### src/rtl/s_seq_div4.sv
`default_nettype none
// +----------------------------------------------------------------------+
// | s_seq_div4 : sequential 8/4 signed restoring divider (IDLE/CALC/SIGN/DONE) |
// | Optional: S_SEQ_DIV4_ABORT_EN adds an abort input.  Rev 1.0           |
// +----------------------------------------------------------------------+
module s_seq_div4 (
  input  logic       clk,
  input  logic       rst,
  input  logic       start,
  input  logic [7:0] a,
  input  logic [3:0] b,
`ifdef S_SEQ_DIV4_ABORT_EN
  input  logic       abort,
`endif
  output logic       busy,
  output logic       done,
  output logic [7:0] quo,
  output logic [3:0] rem,
  output logic       dbz,
  output logic       ovf
);

  typedef enum logic [1:0] {
    IDLE = 2'd0,
    CALC = 2'd1,
    SIGN = 2'd2,
    DONE = 2'd3
  } state_t;

  localparam logic [7:0] c_LAST_STEP = 8'd7;

  state_t     r_state;
  state_t     w_next;
  logic [7:0] r_qmag;
  logic [3:0] r_part;
  logic [3:0] r_bmag;
  logic [7:0] r_cnt;
  logic       r_neg_q;
  logic       r_neg_r;
  logic       r_zero;
  logic       r_ovf_case;
  logic       w_abort;
  logic [4:0] w_shift;
  logic       w_ge;

`ifdef S_SEQ_DIV4_ABORT_EN
  assign w_abort = abort;
`else
  assign w_abort = 1'b0;
`endif

  assign w_shift = {r_part, r_qmag[7]};
  assign w_ge    = (w_shift >= {1'b0, r_bmag});

  always_ff @(posedge clk or posedge rst) begin
    if (rst) r_state <= IDLE;
    else     r_state <= w_next;
  end

  always_comb begin
    w_next = r_state;
    busy   = 1'b0;
    done   = 1'b0;
    case (r_state)
      // A zero divisor still passes through SIGN so its result lands one edge later.
      IDLE: if (start) w_next = (b == 4'd0) ? SIGN : CALC;
      CALC: begin
        busy = 1'b1;
        if (w_abort)                 w_next = IDLE;
        else if (r_cnt == c_LAST_STEP) w_next = SIGN;
      end
      SIGN: begin
        busy   = 1'b1;
        w_next = w_abort ? IDLE : DONE;
      end
      DONE: begin
        done   = 1'b1;
        w_next = IDLE;
      end
      default: w_next = IDLE;
    endcase
  end

  always_ff @(posedge clk or posedge rst) begin
    if (rst) begin
      r_qmag     <= 8'd0;
      r_part     <= 4'd0;
      r_bmag     <= 4'd0;
      r_cnt      <= 8'd0;
      r_neg_q    <= 1'b0;
      r_neg_r    <= 1'b0;
      r_zero     <= 1'b0;
      r_ovf_case <= 1'b0;
      quo        <= 8'd0;
      rem        <= 4'd0;
      dbz        <= 1'b0;
      ovf        <= 1'b0;
    end else begin
      case (r_state)
        IDLE: if (start) begin
          r_qmag     <= a[7] ? (~a + 8'd1) : a;
          r_bmag     <= b[3] ? (~b + 4'd1) : b;
          r_part     <= 4'd0;
          r_cnt      <= 8'd0;
          r_neg_q    <= a[7] ^ b[3];
          r_neg_r    <= a[7];
          r_zero     <= (b == 4'd0);
          r_ovf_case <= (a == 8'h80) && (b == 4'hF);
        end
        CALC: if (!w_abort) begin
          // Partial remainder stays below |b| <= 8, so 4 bits hold it.
          r_part <= 4'(w_ge ? (w_shift - {1'b0, r_bmag}) : w_shift);
          r_qmag <= {r_qmag[6:0], w_ge};
          r_cnt  <= r_cnt + 8'd1;
        end
        SIGN: if (!w_abort) begin
          if (r_zero) begin
            quo <= 8'h00;
            rem <= 4'h0;
          end else begin
            quo <= r_neg_q ? (~r_qmag + 8'd1) : r_qmag;
            rem <= r_neg_r ? (~r_part + 4'd1) : r_part;
          end
          dbz <= r_zero;
          ovf <= r_ovf_case;
        end
        default: ;
      endcase
    end
  end

endmodule
`default_nettype wire
### config.mk
export PLATFORM = ihp-sg13g2
export DESIGN_NAME = s_seq_div4
export DESIGN_NICKNAME = d
export VERILOG_FILES = /design/src/rtl/s_seq_div4.sv
export SDC_FILE = /design/constraint.sdc
export NUM_CORES = 1
export LEC_CHECK = 0
export BUFFER_PORTS_ARGS = -buffer_cell sg13g2_buf_1
export CORE_ASPECT_RATIO = 1.1
export CORE_MARGIN = 20
export CORE_UTILIZATION = 48
export CTS_BUF_LIST = sg13g2_buf_4 sg13g2_buf_8
export CTS_CLUSTER_DIAMETER = 50
export DETAILED_ROUTE_END_ITERATION = 7
export GPL_ROUTABILITY_DRIVEN = 1
export GPL_TIMING_DRIVEN = 0
export HOLD_SLACK_MARGIN = 0.03
export MAX_ROUTING_LAYER = Metal4
export PLACE_DENSITY_LB_ADDON = 0.15
export SLEW_MARGIN = 20
export SYNTH_ARGS = -nofsm -noshare
export SYNTH_HDL_FRONTEND = slang
export SYNTH_SLANG_ARGS = --single-unit
### constraint.sdc
create_clock -name clk -period 1.09 [get_ports clk]
set_input_delay 0.0545 -clock clk [delete_from_list [all_inputs] [get_ports clk]]
set_output_delay 0.0545 -clock clk [all_outputs]
set_load 0.05 [all_outputs]
# [Word-level counts from Yosys, hierarchy flattened]
# Cells that the tools add are included.
# W data, S select, Z words.
[totals] ff_bits=44 latch_bits=0 ramBits=0 romBits=0 input_bits=15 output_inout_bits=16 elab_cells=60 n_memories=0
[op_classes] add_sub_neg=6 mul=0 div=0 magnitude_cmp=1 eq_ne=8 n_shift=0 muxes=19 n_bitwise=5 n_reduce_logical=8
[ops] op="$mux W8" n=5
[ops] op="$pmux W8 S2" n=2
[ops] op="$add A8 B1 Y8 const B" n=3
[ops] op="$mux W4" n=5
[ops] op="$not A8 Y8" n=2
[ops] op="$add A4 B1 Y4 const B" n=2
[ops] op="$eq A8 B3 Y1 const B" n=1
[ops] op="$eq A8 B8 Y1 const B" n=1
[ops] op="$not A4 Y4" n=2
[ops] op="$pmux W2 S4" n=1
[ops] op="$pmux W4 S2" n=1
[ops] op="$mux W2" n=3
[ops] op="$reduce_and A2 Y1" n=3
[ops] op="$ge A5 B4 Y1" n=1
[ops] op="$eq A2 B2 Y1 const B" n=2
[ops] op="$eq A4 B4 Y1 const B" n=1
[ops] op="$logic_not A4 Y1" n=1
[ops] op="$ne A2 B2 Y1 const B" n=2
[ops] op="$sub A4 B4 Y4" n=1
[ops] op="$eq A2 B1 Y1 const B" n=1
[ops] op="$logic_not A2 Y1" n=1
[ops] op="$mux W1" n=2
[ops] op="$reduce_bool A2 Y1" n=1
[ops] op="$reduce_or A2 Y1" n=1
[ops] op="other kinds (2)" n=2

# [Depth between registers and ports, before layout]
# Gate-level depths: netlist of run 1.
[depth] depth_word=5 depth_mapped=6 mapped_depth_nobuf=5

# [Worst setup path after synthesis of run 1]
# OpenSTA, ideal clock, no wires.
[synth_timing] path_kind="reg2reg" from="register r_part[1]" to="register r_part[1]" setup_ps=132 arrival_ps=843 required_ps=958 setup_slack_ps=115 path_stages_with_launch=7 n_path_buf=1 period_less_slack_ps=975 path_cell_list="dfrbpq_1 -> buf_8 -> nor2b_2 -> nor2_1 -> o21ai_1 -> a21o_1 -> nand4_1"
[synth_via] elab_chain_cells=3
[synth_lines] element="from (decl)" line="35" rtl="logic [3:0] r_part;"
[synth_lines] element="from (signal assigned)" line="112" rtl="r_part <= 4'(w_ge ? (w_shift - {1'b0, r_bmag}) : w_shift);"
[synth_lines] element="$ge A5 B4 Y1" line="53" rtl="assign w_ge = (w_shift >= {1'b0, r_bmag});"
[synth_lines] element="$mux W4" line="112"
[synth_lines] element="$pmux W4 S2" line="99" rtl="case (r_state)"
# Every way passes these cells.
# A chain may end at the register's enable or synchronous reset.

# [Final worst setup path of run 1]
[layout_timing] from="register r_state[0]" to="register r_part[3]"
[layout_via] elab_chain_cells=3 elab_cells_between_ends=6 classes_between="eq/ne (2); mux (1); reduce/logical (3)"
[layout_lines] element="from (decl)" line="32" rtl="state_t r_state;"
[layout_lines] element="from (signal assigned)" line="57" rtl="else r_state <= w_next;"
[layout_lines] element="$eq A2 B1 Y1 / $logic_not A2 Y1 (equally long branches)" line="99"
[layout_lines] element="$reduce_bool A2 Y1 (no source line) / $ne A2 B2 Y1 (equally long branches)"
[layout_lines] element="$reduce_and A2 Y1 (no source line)"
# Several ways; a longest one is shown, not always the timed one.

==> parameters.txt, run 1 <==
Parameter                              Value

Yosys
  Area share of the largest cell type after synthesis    48.7%
  Yosys reg bits    44
  Area leader, netlist    sg13g2_dfrbpq_1
  Main area contributors after synthesis    sg13g2_dfrbpq_1 (49%), sg13g2_o21ai_1 (7.2%), sg13g2_nand2_1 (6.7%)
  Post-Synthesis Cells    approximately 270
  Netlist area before placement    4420 sq um
  Number of unique standard cell types used by synthesis    30
  Number of warning messages in the yosys log    1
  Most instantiated flip-flop cell in the synthesis netlist    sg13g2_dfrbpq_1
  Syn Area/Cell    approximately 16 sq um
  Synthesized netlist net count    289
  Fraction of the yosys area taken by sequential cells    48.7%

Cells and area
  Utilization of the core after routing    just over 60%
  Non-Filler Cell Area, Final    approximately 5300 sq um
  Final Non-Filler Cells    approximately 350
  Diode insertion count for antenna repair    0
  Area growth from synthesis to final layout    19.4%
  Layout cell share with drive strength beyond 1    a little over an eighth
  # nets final    361

Routing
  Count of unresolved DRC violations after routing    0
  Routed wirelength normalized by instance count    approximately 24 microns
  Violation count after the first detailed-route iteration    about 120
  Remaining antenna violation count after routing    0
  Average via count per standard cell    6.11
  Number of vias after detailed routing    2,126
  Length of the first detailed-routing pass in iterations    4
  Top Layer Used    Metal4
  Metal3 Routed Length    between 3000 and 4000 microns
  WL Metal2    4530 microns
  Routed length on Metal4    between 200 and 300 microns
  Final wirelength    about 8400 microns

Placement
  Number of placed instances with taps included    321
  DP Wirelength    between 6000 and 7000 microns
  Number of buffers inserted by port buffering    29
  RD Place Congestion    a little under 0.6
  Total cell area at the placement stage    around 4800 sq um

Timing
  Setup repair after global routing missed its margin    true
  Slew headroom    about nine tenths
  Final worst-path cycle share    around 98%
  Peak clock frequency supported by timing    939 MHz
  Fin. Hold Viols    0
  Setup violators final    0
  Setup tns final    0 ns
  Final worst path period need    approximately 1.1 ns
  Number of max-fanout violations in the final report    0
  Actual transition at the worst max-transition pin    roughly 0.29 ns
  Final-report max-slew violation count    0
  Setup skew after layout    between 0.007 and 0.008 ns

GRT
  Number of antenna violations at the first check in global routing    0
  Sum of overflow across all layers after global routing    0
  Global-route usage over all layers    under 10%
  Via count of the first global-routing pass    between 2,000 and 2,500
  Pin count of the biggest net entering global routing    9
  First-pass GRT wire length    12,800 microns

Critical path
  Critical Path Start Type    flop
  Worst EP arrival    1.16 ns
  Largest fanout on the critical path    4
  Delay of the slowest critical-path stage    0.22 ns
  Required time of the worst setup path    between 1 and 1.5 ns
  Crit-path leading delay family    simple AND/OR/NAND/NOR gates
  Sum of buffers and inverters on the critical path    3
  Most frequent cell on the critical path    sg13g2_buf_8
  Critical Path, Cell by Cell    buf_8, buf_16, nor2b_2, buf_8, nand4_1, nor3_1, a221oi_1, o21ai_1
  Crit end category    flop
  Cell type of the slowest stage on the worst timing path    sg13g2_dfrbpq_2
  Critical path class    reg -> reg

CTS
  CTS tree    built
  Total number of clock tree sinks    between 40 and 50
  Number of levels in the clock H-tree    3
  Number of CTS-inserted buffers    9
  Number of buffers inserted for hold repair after clock tree synthesis    0
  Clock Tree Root    sg13g2_buf_4
  Clock latency reported for the late side of the worst-skew pair    0.23 ns
  Reg clk slew, reported paths    about 0.050 ns
  Buffer depth of the longest clock path    2

Floorplanning
  Total number of tap cells    0
  Initial Util    between 50% and 60%
  Die Outline Area    approximately 19,000 sq um
  Area of the core region    between 8000 and 9000 sq um
  Chip Width    ~130 microns
  Overall die height    141 microns
  Row Count    25
  Num ports    31

Power and ir drop
  Sum of internal, switching and leakage power    roughly 0.0072 W
  Static leakage power    ~240 nW
  Cell area power density    between 1000 and 1500 nW/um^2
  Worst IR Drop VDD    0.0111 V

Run status
  Status    complete, no violations

Min path
  Worst min-delay path class    in -> reg

Job
  Number of max-capacitance violations reported    0
report_power, final:
group	internal, W	switching, W
clock network	0.000315	0.000368
logic	0.00141	0.00167
registers	0.00308	0.000358
total	0.00481	0.00239
cell usage after synthesis, drive strengths merged, types with 6 or more instances:
library cell and instances:
nand2b 10, a22oi 9, a21oi 6, nand2 41
nor2 18, xor2 15, nand3 10, dfrbpq 44
buf 13, nor2b 7, xnor2 11, o21ai 35
inv 10
metal layers:
| layer | vias up | track usage [%] |
|---|---|---|
| Metal2 | 948 | 16.4 |
| Metal1 | 1123 | - |
| Metal5 | - | - |
| Metal4 | 0 | 0 |
| Metal3 | 55 | 9.60 |
cell families (layout without fill, tap and decap cells):
family / count (synthesis) / count (layout) / synth area share, %
DFF: 44 / 44 / 48.7
xor gates and xnor gates: 26 / 26 / 8.53
muxes: 5 / 5 / 2.05
AOI/OAI and AO/OA: 59 / 59 / 13.4
and+or+nand+nor: 117 / 117 / 23.2
buffers and inverters: 23 / 97 / 4.14
tightest hold or removal path, stage by stage:
cell	delay, ns
sg13g2_buf_1	0.07
sg13g2_xnor2_1	0.09
sg13g2_o21ai_1	0.05
registers in the layout, indices dropped and copies added, names as in the netlist:
register and flops:
r_zero 1, r_ovf_case 1, r_neg_r 1, r_part 4
r_qmag 8, r_bmag 4, r_cnt 8, dbz 1
rem 4, r_state 2, quo 8, r_neg_q 1
ovf 1
worst paths after layout:
check | start | end | slack, ns | depth (start not counted)
worst max-delay path | r_state[0] | r_part[3] | 0.02 | 8
worst min-delay path | a[6] | r_qmag[6] | 0.06 | 3
worst max register to register | r_state[0] | r_part[3] | 0.02 | 8
worst min register to register | quo[5] | quo[5] | 0.28 | 2
max in group asynchronous | rst | ovf | 0.50 | 4
min in group asynchronous | rst | r_state[0] | 0.22 | 3
final cells by class:
cell class              count  area (sq um)
plain buffers               9          87.1
fillers                   466          3340
clock inverters             4          21.8
clock buffers               9           131
inverters                  10          54.4
repair buffers             65           686
flip-flops and latches     44          2160
multi-input cells         207          2140
metrics by stage:
stage,hold WS [ns],setup WS (ns)
floorplan,0.165,0.0599
global placement,0.270,-0.301
detailed placement,0.275,-0.256
CTS,0.0498,-0.0176
global route,0.0587,-0.0266
finish,0.0594,0.0249
repair_timing:
item	4_1_cts	5_1_grt
setup endpoints to repair	33	19
setup buffers	8	10
pin swaps	3	6
gates resized for setup	31	23
layout by cell type (no fill, tap or decap):
| cell | count |
|---|---|
| sg13g2_xor2_1 | 15 |
| sg13g2_nor2b_1 | 4 |
| sg13g2_a22oi_1 | 9 |
| sg13g2_buf_16 | 2 |
| sg13g2_buf_1 | 55 |
| sg13g2_nor4_2 | 1 |
| sg13g2_buf_2 | 5 |
| sg13g2_nor2_1 | 14 |
| sg13g2_nor3_1 | 4 |
| sg13g2_inv_1 | 14 |
| sg13g2_a21oi_1 | 6 |
| sg13g2_nor4_1 | 4 |
| sg13g2_nand2_2 | 2 |
| sg13g2_a21o_1 | 5 |
| sg13g2_nand3_1 | 10 |
| sg13g2_buf_4 | 14 |
| sg13g2_and4_1 | 1 |
| sg13g2_dfrbpq_1 | 39 |
| sg13g2_and3_1 | 2 |
| sg13g2_dfrbpq_2 | 5 |
| sg13g2_or2_1 | 5 |
| sg13g2_mux2_1 | 5 |
| sg13g2_nor2b_2 | 3 |
| sg13g2_and2_1 | 2 |
| sg13g2_nand2b_2 | 3 |
| sg13g2_nand2b_1 | 7 |
| sg13g2_nor2_2 | 4 |
| sg13g2_nand4_1 | 4 |
| sg13g2_o21ai_1 | 35 |
| sg13g2_nor3_2 | 1 |
| sg13g2_or4_1 | 1 |
| sg13g2_nand3b_1 | 3 |
| sg13g2_buf_8 | 7 |
| sg13g2_a221oi_1 | 4 |
| sg13g2_nand2_1 | 39 |
| sg13g2_or3_1 | 3 |
| sg13g2_xnor2_1 | 11 |
No activity file was read; power rests on OpenSTA's default activity.
==> inputs of run 2 (changes only) <==
Settings changed: ABC_AREA set to 1.
==> parameters.txt, run 2 <==
Parameter                              Value

GRT
  Via count of the first global-routing pass    2,052 (+1.5%)
  Global-route usage over all layers    8.55% (-0.22 points)
  First-pass GRT wire length    12,200 microns (-4.2%)
  Sum of overflow across all layers after global routing    0 (unchanged)
  Number of antenna violations at the first check in global routing    0 (unchanged)
  Pin count of the biggest net entering global routing    9 (unchanged)

Cells and area
  # nets final    391 (+8.3%)
  Leading cell type in the layout, fill and taps excluded    sg13g2_buf_1
  Layout cell share with drive strength beyond 1    15.9% (+2.4 points)
  Most used cells in the layout excluding fill and tap cells    sg13g2_buf_1 (64), sg13g2_o21ai_1 (46), sg13g2_inv_1 (41)
  Final Non-Filler Cells    378 (+8.6%)
  Area growth from synthesis to final layout    23.3%
  Utilization of the core after routing    61.8% (+0.47 points)
  Diode insertion count for antenna repair    0 (unchanged)
  Registers with the most flip-flops    quo (8), r_cnt (8), r_qmag (8)

CTS
  CTS tree    built
  Number of CTS-inserted buffers    9 (unchanged)
  Reg clk slew, reported paths    0.05 ns (about the same)
  Total number of clock tree sinks    44 (unchanged)
  Clock latency reported for the late side of the worst-skew pair    0.24 ns (about the same)
  Buffer depth of the longest clock path    2 (unchanged)
  Clock Tree Root    sg13g2_buf_4
  Number of levels in the clock H-tree    3 (unchanged)

Timing
  Setup skew after layout    0.0107 ns (+0.00364 ns)
  Number of max-fanout violations in the final report    0 (unchanged)
  Actual transition at the worst max-transition pin    0.241 ns (-0.0452 ns)
  Final-report max-slew violation count    0 (unchanged)
  Fin. Hold Viols    0 (unchanged)
  Setup repair after global routing missed its margin    true
  Peak clock frequency supported by timing    950 MHz (+1.2%)
  Final worst-path cycle share    96.6% (-1.1 points)
  Final worst path period need    1.05 ns (-0.0125 ns)
  Worst path setup slack after routing    0.0374 ns (+0.0125 ns)
  Setup violators final    0 (unchanged)
  Slew headroom    90.4% (+1.8 points)

Power and ir drop
  Switching fraction of total power    14.7% (-19 points)
  Net switching power of the design    0.000421 W (-82%)
  Worst IR Drop VDD    0.00413 V (-63%)
  Static leakage power    227 nW (-4.3%)
  Proportion of power drawn by the clock network    23.9% (+14 points)
  Cell area power density    551 nW/um^2 (-60%)
  Power Internal    0.00244 W (-49%)
  Seq pwr share    73.2% (+25 points)
  Sum of internal, switching and leakage power    0.00286 W (-60%)
  Relative contribution of combinational cells to total power    2.9% (-40 points)

Routing
  Routed wirelength normalized by instance count    21.1 microns (-13%)
  Routed length on Metal4    257 microns (-12%)
  Number of vias after detailed routing    2,126 (unchanged)
  Average via count per standard cell    5.62 (-7.9%)
  WL Metal2    4470 microns (-1.4%)
  Length of the first detailed-routing pass in iterations    4 (unchanged)
  Violation count after the first detailed-route iteration    104 (-11%)
  Remaining antenna violation count after routing    0 (unchanged)
  Count of unresolved DRC violations after routing    0 (unchanged)
  Top Layer Used    Metal4
  Final wirelength    7990 microns (-5.0%)
  Metal3 Routed Length    3270 microns (-8.8%)

Placement
  Post-Place Setup Slack    -0.339 ns (-0.0826 ns)
  DP Wirelength    6050 microns (-1.7%)
  Number of buffers inserted by port buffering    30 (+3.4%)
  Number of placed instances with taps included    332 (+3.4%)
  RD Place Congestion    0.605 (+3.1%)

Yosys
  Netlist area before placement    4200 sq um (-5.0%)
  Number of warning messages in the yosys log    1 (unchanged)
  Area leader, netlist    sg13g2_dfrbpq_1
  Most instantiated flip-flop cell in the synthesis netlist    sg13g2_dfrbpq_1
  Area share of the largest cell type after synthesis    51.3% (+2.6 points)
  Number of unique standard cell types used by synthesis    24 (-20%)
  Synthesized netlist net count    302 (+4.5%)
  Post-Synthesis Cells    287 (+4.7%)
  Syn Area/Cell    14.6 sq um (-9.3%)
  Main area contributors after synthesis    sg13g2_dfrbpq_1 (51%), sg13g2_o21ai_1 (9.9%), sg13g2_nand2_1 (7.9%)
  Commonest cells in the netlist    sg13g2_nand2_1 (46), sg13g2_o21ai_1 (46), sg13g2_dfrbpq_1 (44), sg13g2_inv_1 (40), sg13g2_a21oi_1 (27)
  Fraction of the yosys area taken by sequential cells    51.3% (+2.6 points)
  Yosys reg bits    44 (unchanged)

Floorplanning
  Area of the core region    8390 sq um (-2.6%)
  Total number of tap cells    0 (unchanged)
  Overall die height    138 microns (-1.8%)
  Row Count    25 (unchanged)
  Num ports    31 (unchanged)
  Die Outline Area    17,800 sq um (-3.5%)
  Chip Width    129 microns (-1.8%)
  Initial Util    50.1% (-1.3 points)

Critical path
  Worst EP arrival    1.16 ns (about the same)
  Delay of the slowest critical-path stage    0.23 ns (about the same)
  Cell type of the slowest stage on the worst timing path    sg13g2_dfrbpq_2
  Critical Path Start Type    flop
  Required time of the worst setup path    1.19 ns (about the same)
  Critical path class    reg -> reg
  Largest fanout on the critical path    5 (+1)
  Crit end category    flop
  Critical Path, Cell by Cell    inv_4, nand3b_1, nand2_2, nor2_2, inv_4, nor2_2, nand4_1, o21ai_1
  FF-to-FF path depth    8 (unchanged)

Min path
  Worst min-delay path class    in -> reg
  Min-Delay Path Depth    3 (unchanged)

Run status
  Status    complete, no violations

Job
  Number of max-capacitance violations reported    0 (unchanged)
## run 2: layer usage
layer,up-vias,track usage [%]
Metal4,0,0
Metal1,1161,-
Metal5,-,-
Metal3,39,9.16
Metal2,926,16.3
## run 2: cell type report
cell class	count	area, sq um
plain buffers	4	36.3
clock buffers	9	131
clock inverters	4	21.8
fillers	459	3210
inverters	46	288
multi-input cells	193	1810
flip-flops and latches	44	2170
repair buffers	78	733
## run 2: repair_timing
item,CTS,global route
endpoints found under the hold margin,2,0
pin swaps,7,10
setup endpoints to repair,41,34
resized for setup,24,32
setup buffers,9,22
hold buffers,2,0
## run 2: worst paths after layout
path	start	endpoint	slack [ns]
setup / recovery	r_state[0]	r_ovf_case	0.04
max in group asynchronous	rst	r_cnt[0]	0.62
setup reg to reg	r_state[0]	r_ovf_case	0.04
min in group asynchronous	rst	r_part[2]	0.15
hold reg to reg	rem[2]	rem[2]	0.29
hold / removal	b[2]	r_ovf_case	0.04
## run 2: worst max-delay path: cells and delay by family (launching register included)
kind | cells | cell delay [ns]
AOI/OAI and AO/OA | 1 | 0.06
buffers and inverters | 2 | 0.09
DFF | 1 | 0.23
and+or+nand+nor | 5 | 0.54
## run 2: cell families (layout without fill, tap and decap cells)
| group | count (synthesis) | count (layout) | share of synthesized area (%) |
|---|---|---|---|
| buf+inv | 50 | 141 | 6.95 |
| flops | 44 | 44 | 51.3 |
| simple gates | 103 | 103 | 20.3 |
| compound gates | 77 | 77 | 17.0 |
| xor+xnor | 13 | 13 | 4.49 |
## run 2: stage by stage
stage	area (sq um)	hold slack, ns	setup TNS (ns)
floorplan	4200	0.136	0
global placement	4420	0.243	-13.57
detailed placement	4530	0.244	-6.96
CTS	4880	0.0354	0
global route	5180	0.0417	-0.117
finish	5180	0.0445	0
## run 2: power groups by stage
stage          sequential [W]  combinational [W]  clock, W
2_1_floorplan         0.00212          0.0000415         0
3_3_place_gp          0.00212          0.0000696         0
3_5_place_dp          0.00212          0.0000780         0
4_1_cts               0.00209          0.0000826  0.000706
5_1_grt               0.00209          0.0000910  0.000766
6_report              0.00209          0.0000821  0.000684
==> inputs of run 3 (changes only) <==
Settings changed: ABC_AREA 1 to unset, CORE_ASPECT_RATIO 1.1 to unset.
Clock period 1.09 ns to 1.3 ns, I/O delays scaled along.
==> parameters.txt, run 3 (synthesis results as in run 1) <==
Parameter                              Value

Routing
  Remaining antenna violation count after routing    0 (unchanged)
  WL Metal2    4010 microns (-10%)
  Final wirelength    7930 microns (-0.71%)
  Metal3 Routed Length    3620 microns (+11%)
  Routed wirelength normalized by instance count    23.6 microns (+12%)
  Number of vias after detailed routing    2,097 (-1.4%)
  Violation count after the first detailed-route iteration    106 (+1.9%)
  Count of unresolved DRC violations after routing    0 (unchanged)
  Length of the first detailed-routing pass in iterations    4 (unchanged)
  Routed length on Metal4    306 microns (+19%)
  Average via count per standard cell    6.24 (+11%)
  Top Layer Used    Metal4

Timing
  Worst path setup slack after routing    0.0678 ns (+0.0304 ns)
  Peak clock frequency supported by timing    between 800 and 900 MHz
  Post-Route Hold Slack    0.0647 ns (+0.0202 ns)
  Final-report max-slew violation count    0 (unchanged)
  Setup repair after global routing missed its margin    true
  Final worst path period need    approximately 1.2 ns
  Fin. Hold Viols    0 (unchanged)
  Setup violators final    0 (unchanged)
  Actual transition at the worst max-transition pin    0.300 ns (+0.0596 ns)
  Number of max-fanout violations in the final report    0 (unchanged)
  Final worst-path cycle share    between 90% and 100%
  Setup skew after layout    0.00529 ns (-0.00543 ns)
  Slew headroom    88.0% (-2.4 points)

Cells and area
  Final Non-Filler Cells    336 (-11%)
  Most used cells in the layout excluding fill and tap cells    sg13g2_buf_1 (51), sg13g2_dfrbpq_1 (44), sg13g2_nand2_1 (41)
  Leading cell type in the layout, fill and taps excluded    sg13g2_buf_1
  Utilization of the core after routing    57.4% (-4.4 points)
  Diode insertion count for antenna repair    0 (unchanged)
  # nets final    349 (-11%)
  Area growth from synthesis to final layout    12.4%
  Layout cell share with drive strength beyond 1    7.14% (-8.7 points)
  Registers with the most flip-flops    quo (8), r_cnt (8), r_qmag (8)

Floorplanning
  Num ports    31 (unchanged)
  Chip Width    136 microns (+5.3%)
  Initial Util    51.0% (+0.97 points)
  Die Outline Area    18,500 sq um (+3.6%)
  Row Count    24 (-4.0%)
  Total number of tap cells    0 (unchanged)
  Overall die height    136 microns (-1.5%)
  Area of the core region    8670 sq um (+3.3%)

CTS
  Buffer depth of the longest clock path    2 (unchanged)
  Reg clk slew, reported paths    0.05 ns (about the same)
  Number of levels in the clock H-tree    3 (unchanged)
  Number of CTS-inserted buffers    9 (unchanged)
  Clock Tree Root    sg13g2_buf_4
  Total number of clock tree sinks    44 (unchanged)
  CTS tree    built
  Clock latency reported for the late side of the worst-skew pair    0.23 ns (about the same)

Power and ir drop
  Net switching power of the design    0.00190 W (+350%)
  Proportion of power drawn by the clock network    10.4% (-13 points)
  Switching fraction of total power    34.0% (+19 points)
  Cell area power density    1130 nW/um^2 (+100%)
  Power Internal    0.00370 W (+52%)
  Seq pwr share    50.7% (-22 points)
  Relative contribution of combinational cells to total power    38.9% (+36 points)
  Worst IR Drop VDD    0.00846 V (+100%)
  Static leakage power    254 nW (+12%)

Critical path
  Critical path class    reg -> out
  Worst EP arrival    1.17 ns (about the same)
  Crit end category    primary output
  Largest fanout on the critical path    8 (+3)
  Required time of the worst setup path    1.24 ns (+0.05 ns)
  Critical Path Start Type    flop

Placement
  Number of placed instances with taps included    321 (-3.3%)
  Number of buffers inserted by port buffering    29 (-3.3%)
  RD Place Congestion    0.599 (-1.0%)
  Post-Place Setup Slack    0.00482 ns (+0.344 ns)
  DP Wirelength    6170 microns (+2.0%)

Min path
  Worst min-delay path class    in -> reg

GRT
  Global-route usage over all layers    8.69% (+0.14 points)
  First-pass GRT wire length    12,700 microns (+4.3%)
  Number of antenna violations at the first check in global routing    0 (unchanged)
  Via count of the first global-routing pass    2,082 (+1.5%)
  Pin count of the biggest net entering global routing    9 (unchanged)
  Sum of overflow across all layers after global routing    0 (unchanged)

Job
  Number of max-capacitance violations reported    0 (unchanged)

Run status
  Status    complete, no violations
run 3: path summary, 6_finish.rpt:
path / start / cells past startpoint / slack [ns] / endpoint
max in group asynchronous: rst / 4 / 0.64 / r_state[1]
min reg2reg: quo[4] / 2 / 0.29 / quo[4]
min: a[6] / 3 / 0.06 / r_qmag[6]
max reg2reg: r_part[0] / 8 / 0.10 / r_part[1]
min in group asynchronous: rst / 2 / 0.09 / r_qmag[7]
max: r_state[0] / 6 / 0.07 / busy
run 3: repair_timing:
| action | CTS | global route |
|---|---|---|
| endpoints found under the setup margin | 4 | 15 |
| gates resized for setup | 5 | 5 |
| pin swaps | 0 | 1 |
| hold buffers | 0 | 0 |
| setup buffers | 1 | 2 |
run 3: critical path: stages (launching register included):
cell and delay (ns):
sg13g2_dfrbpq_1 0.21, sg13g2_nand2b_1 0.16, sg13g2_buf_4 0.16, sg13g2_buf_1 0.11
sg13g2_buf_4 0.13, sg13g2_nand2_1 0.06, sg13g2_buf_4 0.11
run 3: cell type report:
cell class              count  area [sq um]
fillers                   478          3690
flip-flops and latches     44          2160
inverters                  10          54.4
plain buffers              12           122
repair buffers             50           394
clock inverters             4          21.8
clock buffers               9           131
multi-input cells         207          2100
run 3: routing by layer:
metal   vias up  global-route usage [%]
Metal2      941                    15.7
Metal3       60                    9.96
Metal5        -                       -
Metal1     1096                       -
Metal4        0                       0
run 3: metrics by stage:
step | TNS, ns | cell area [sq um] | total power, W
after floorplan | 0 | 4420 | 0.00443
after global placement | -4.49 | 4630 | 0.00487
after detailed placement | 0 | 4760 | 0.00496
after CTS | 0 | 4940 | 0.00559
after global routing | -0.0244 | 4970 | 0.00595
final | 0 | 4970 | 0.00560
run 3: power groups by stage:
stage,sequential [W],clock (W),combinational (W)
3_5_place_dp,0.00287,0,0.00209
5_1_grt,0.00289,0.000655,0.00240
4_1_cts,0.00285,0.000602,0.00214
2_1_floorplan,0.00306,0,0.00136
3_3_place_gp,0.00285,0,0.00201
6_report,0.00284,0.000583,0.00218
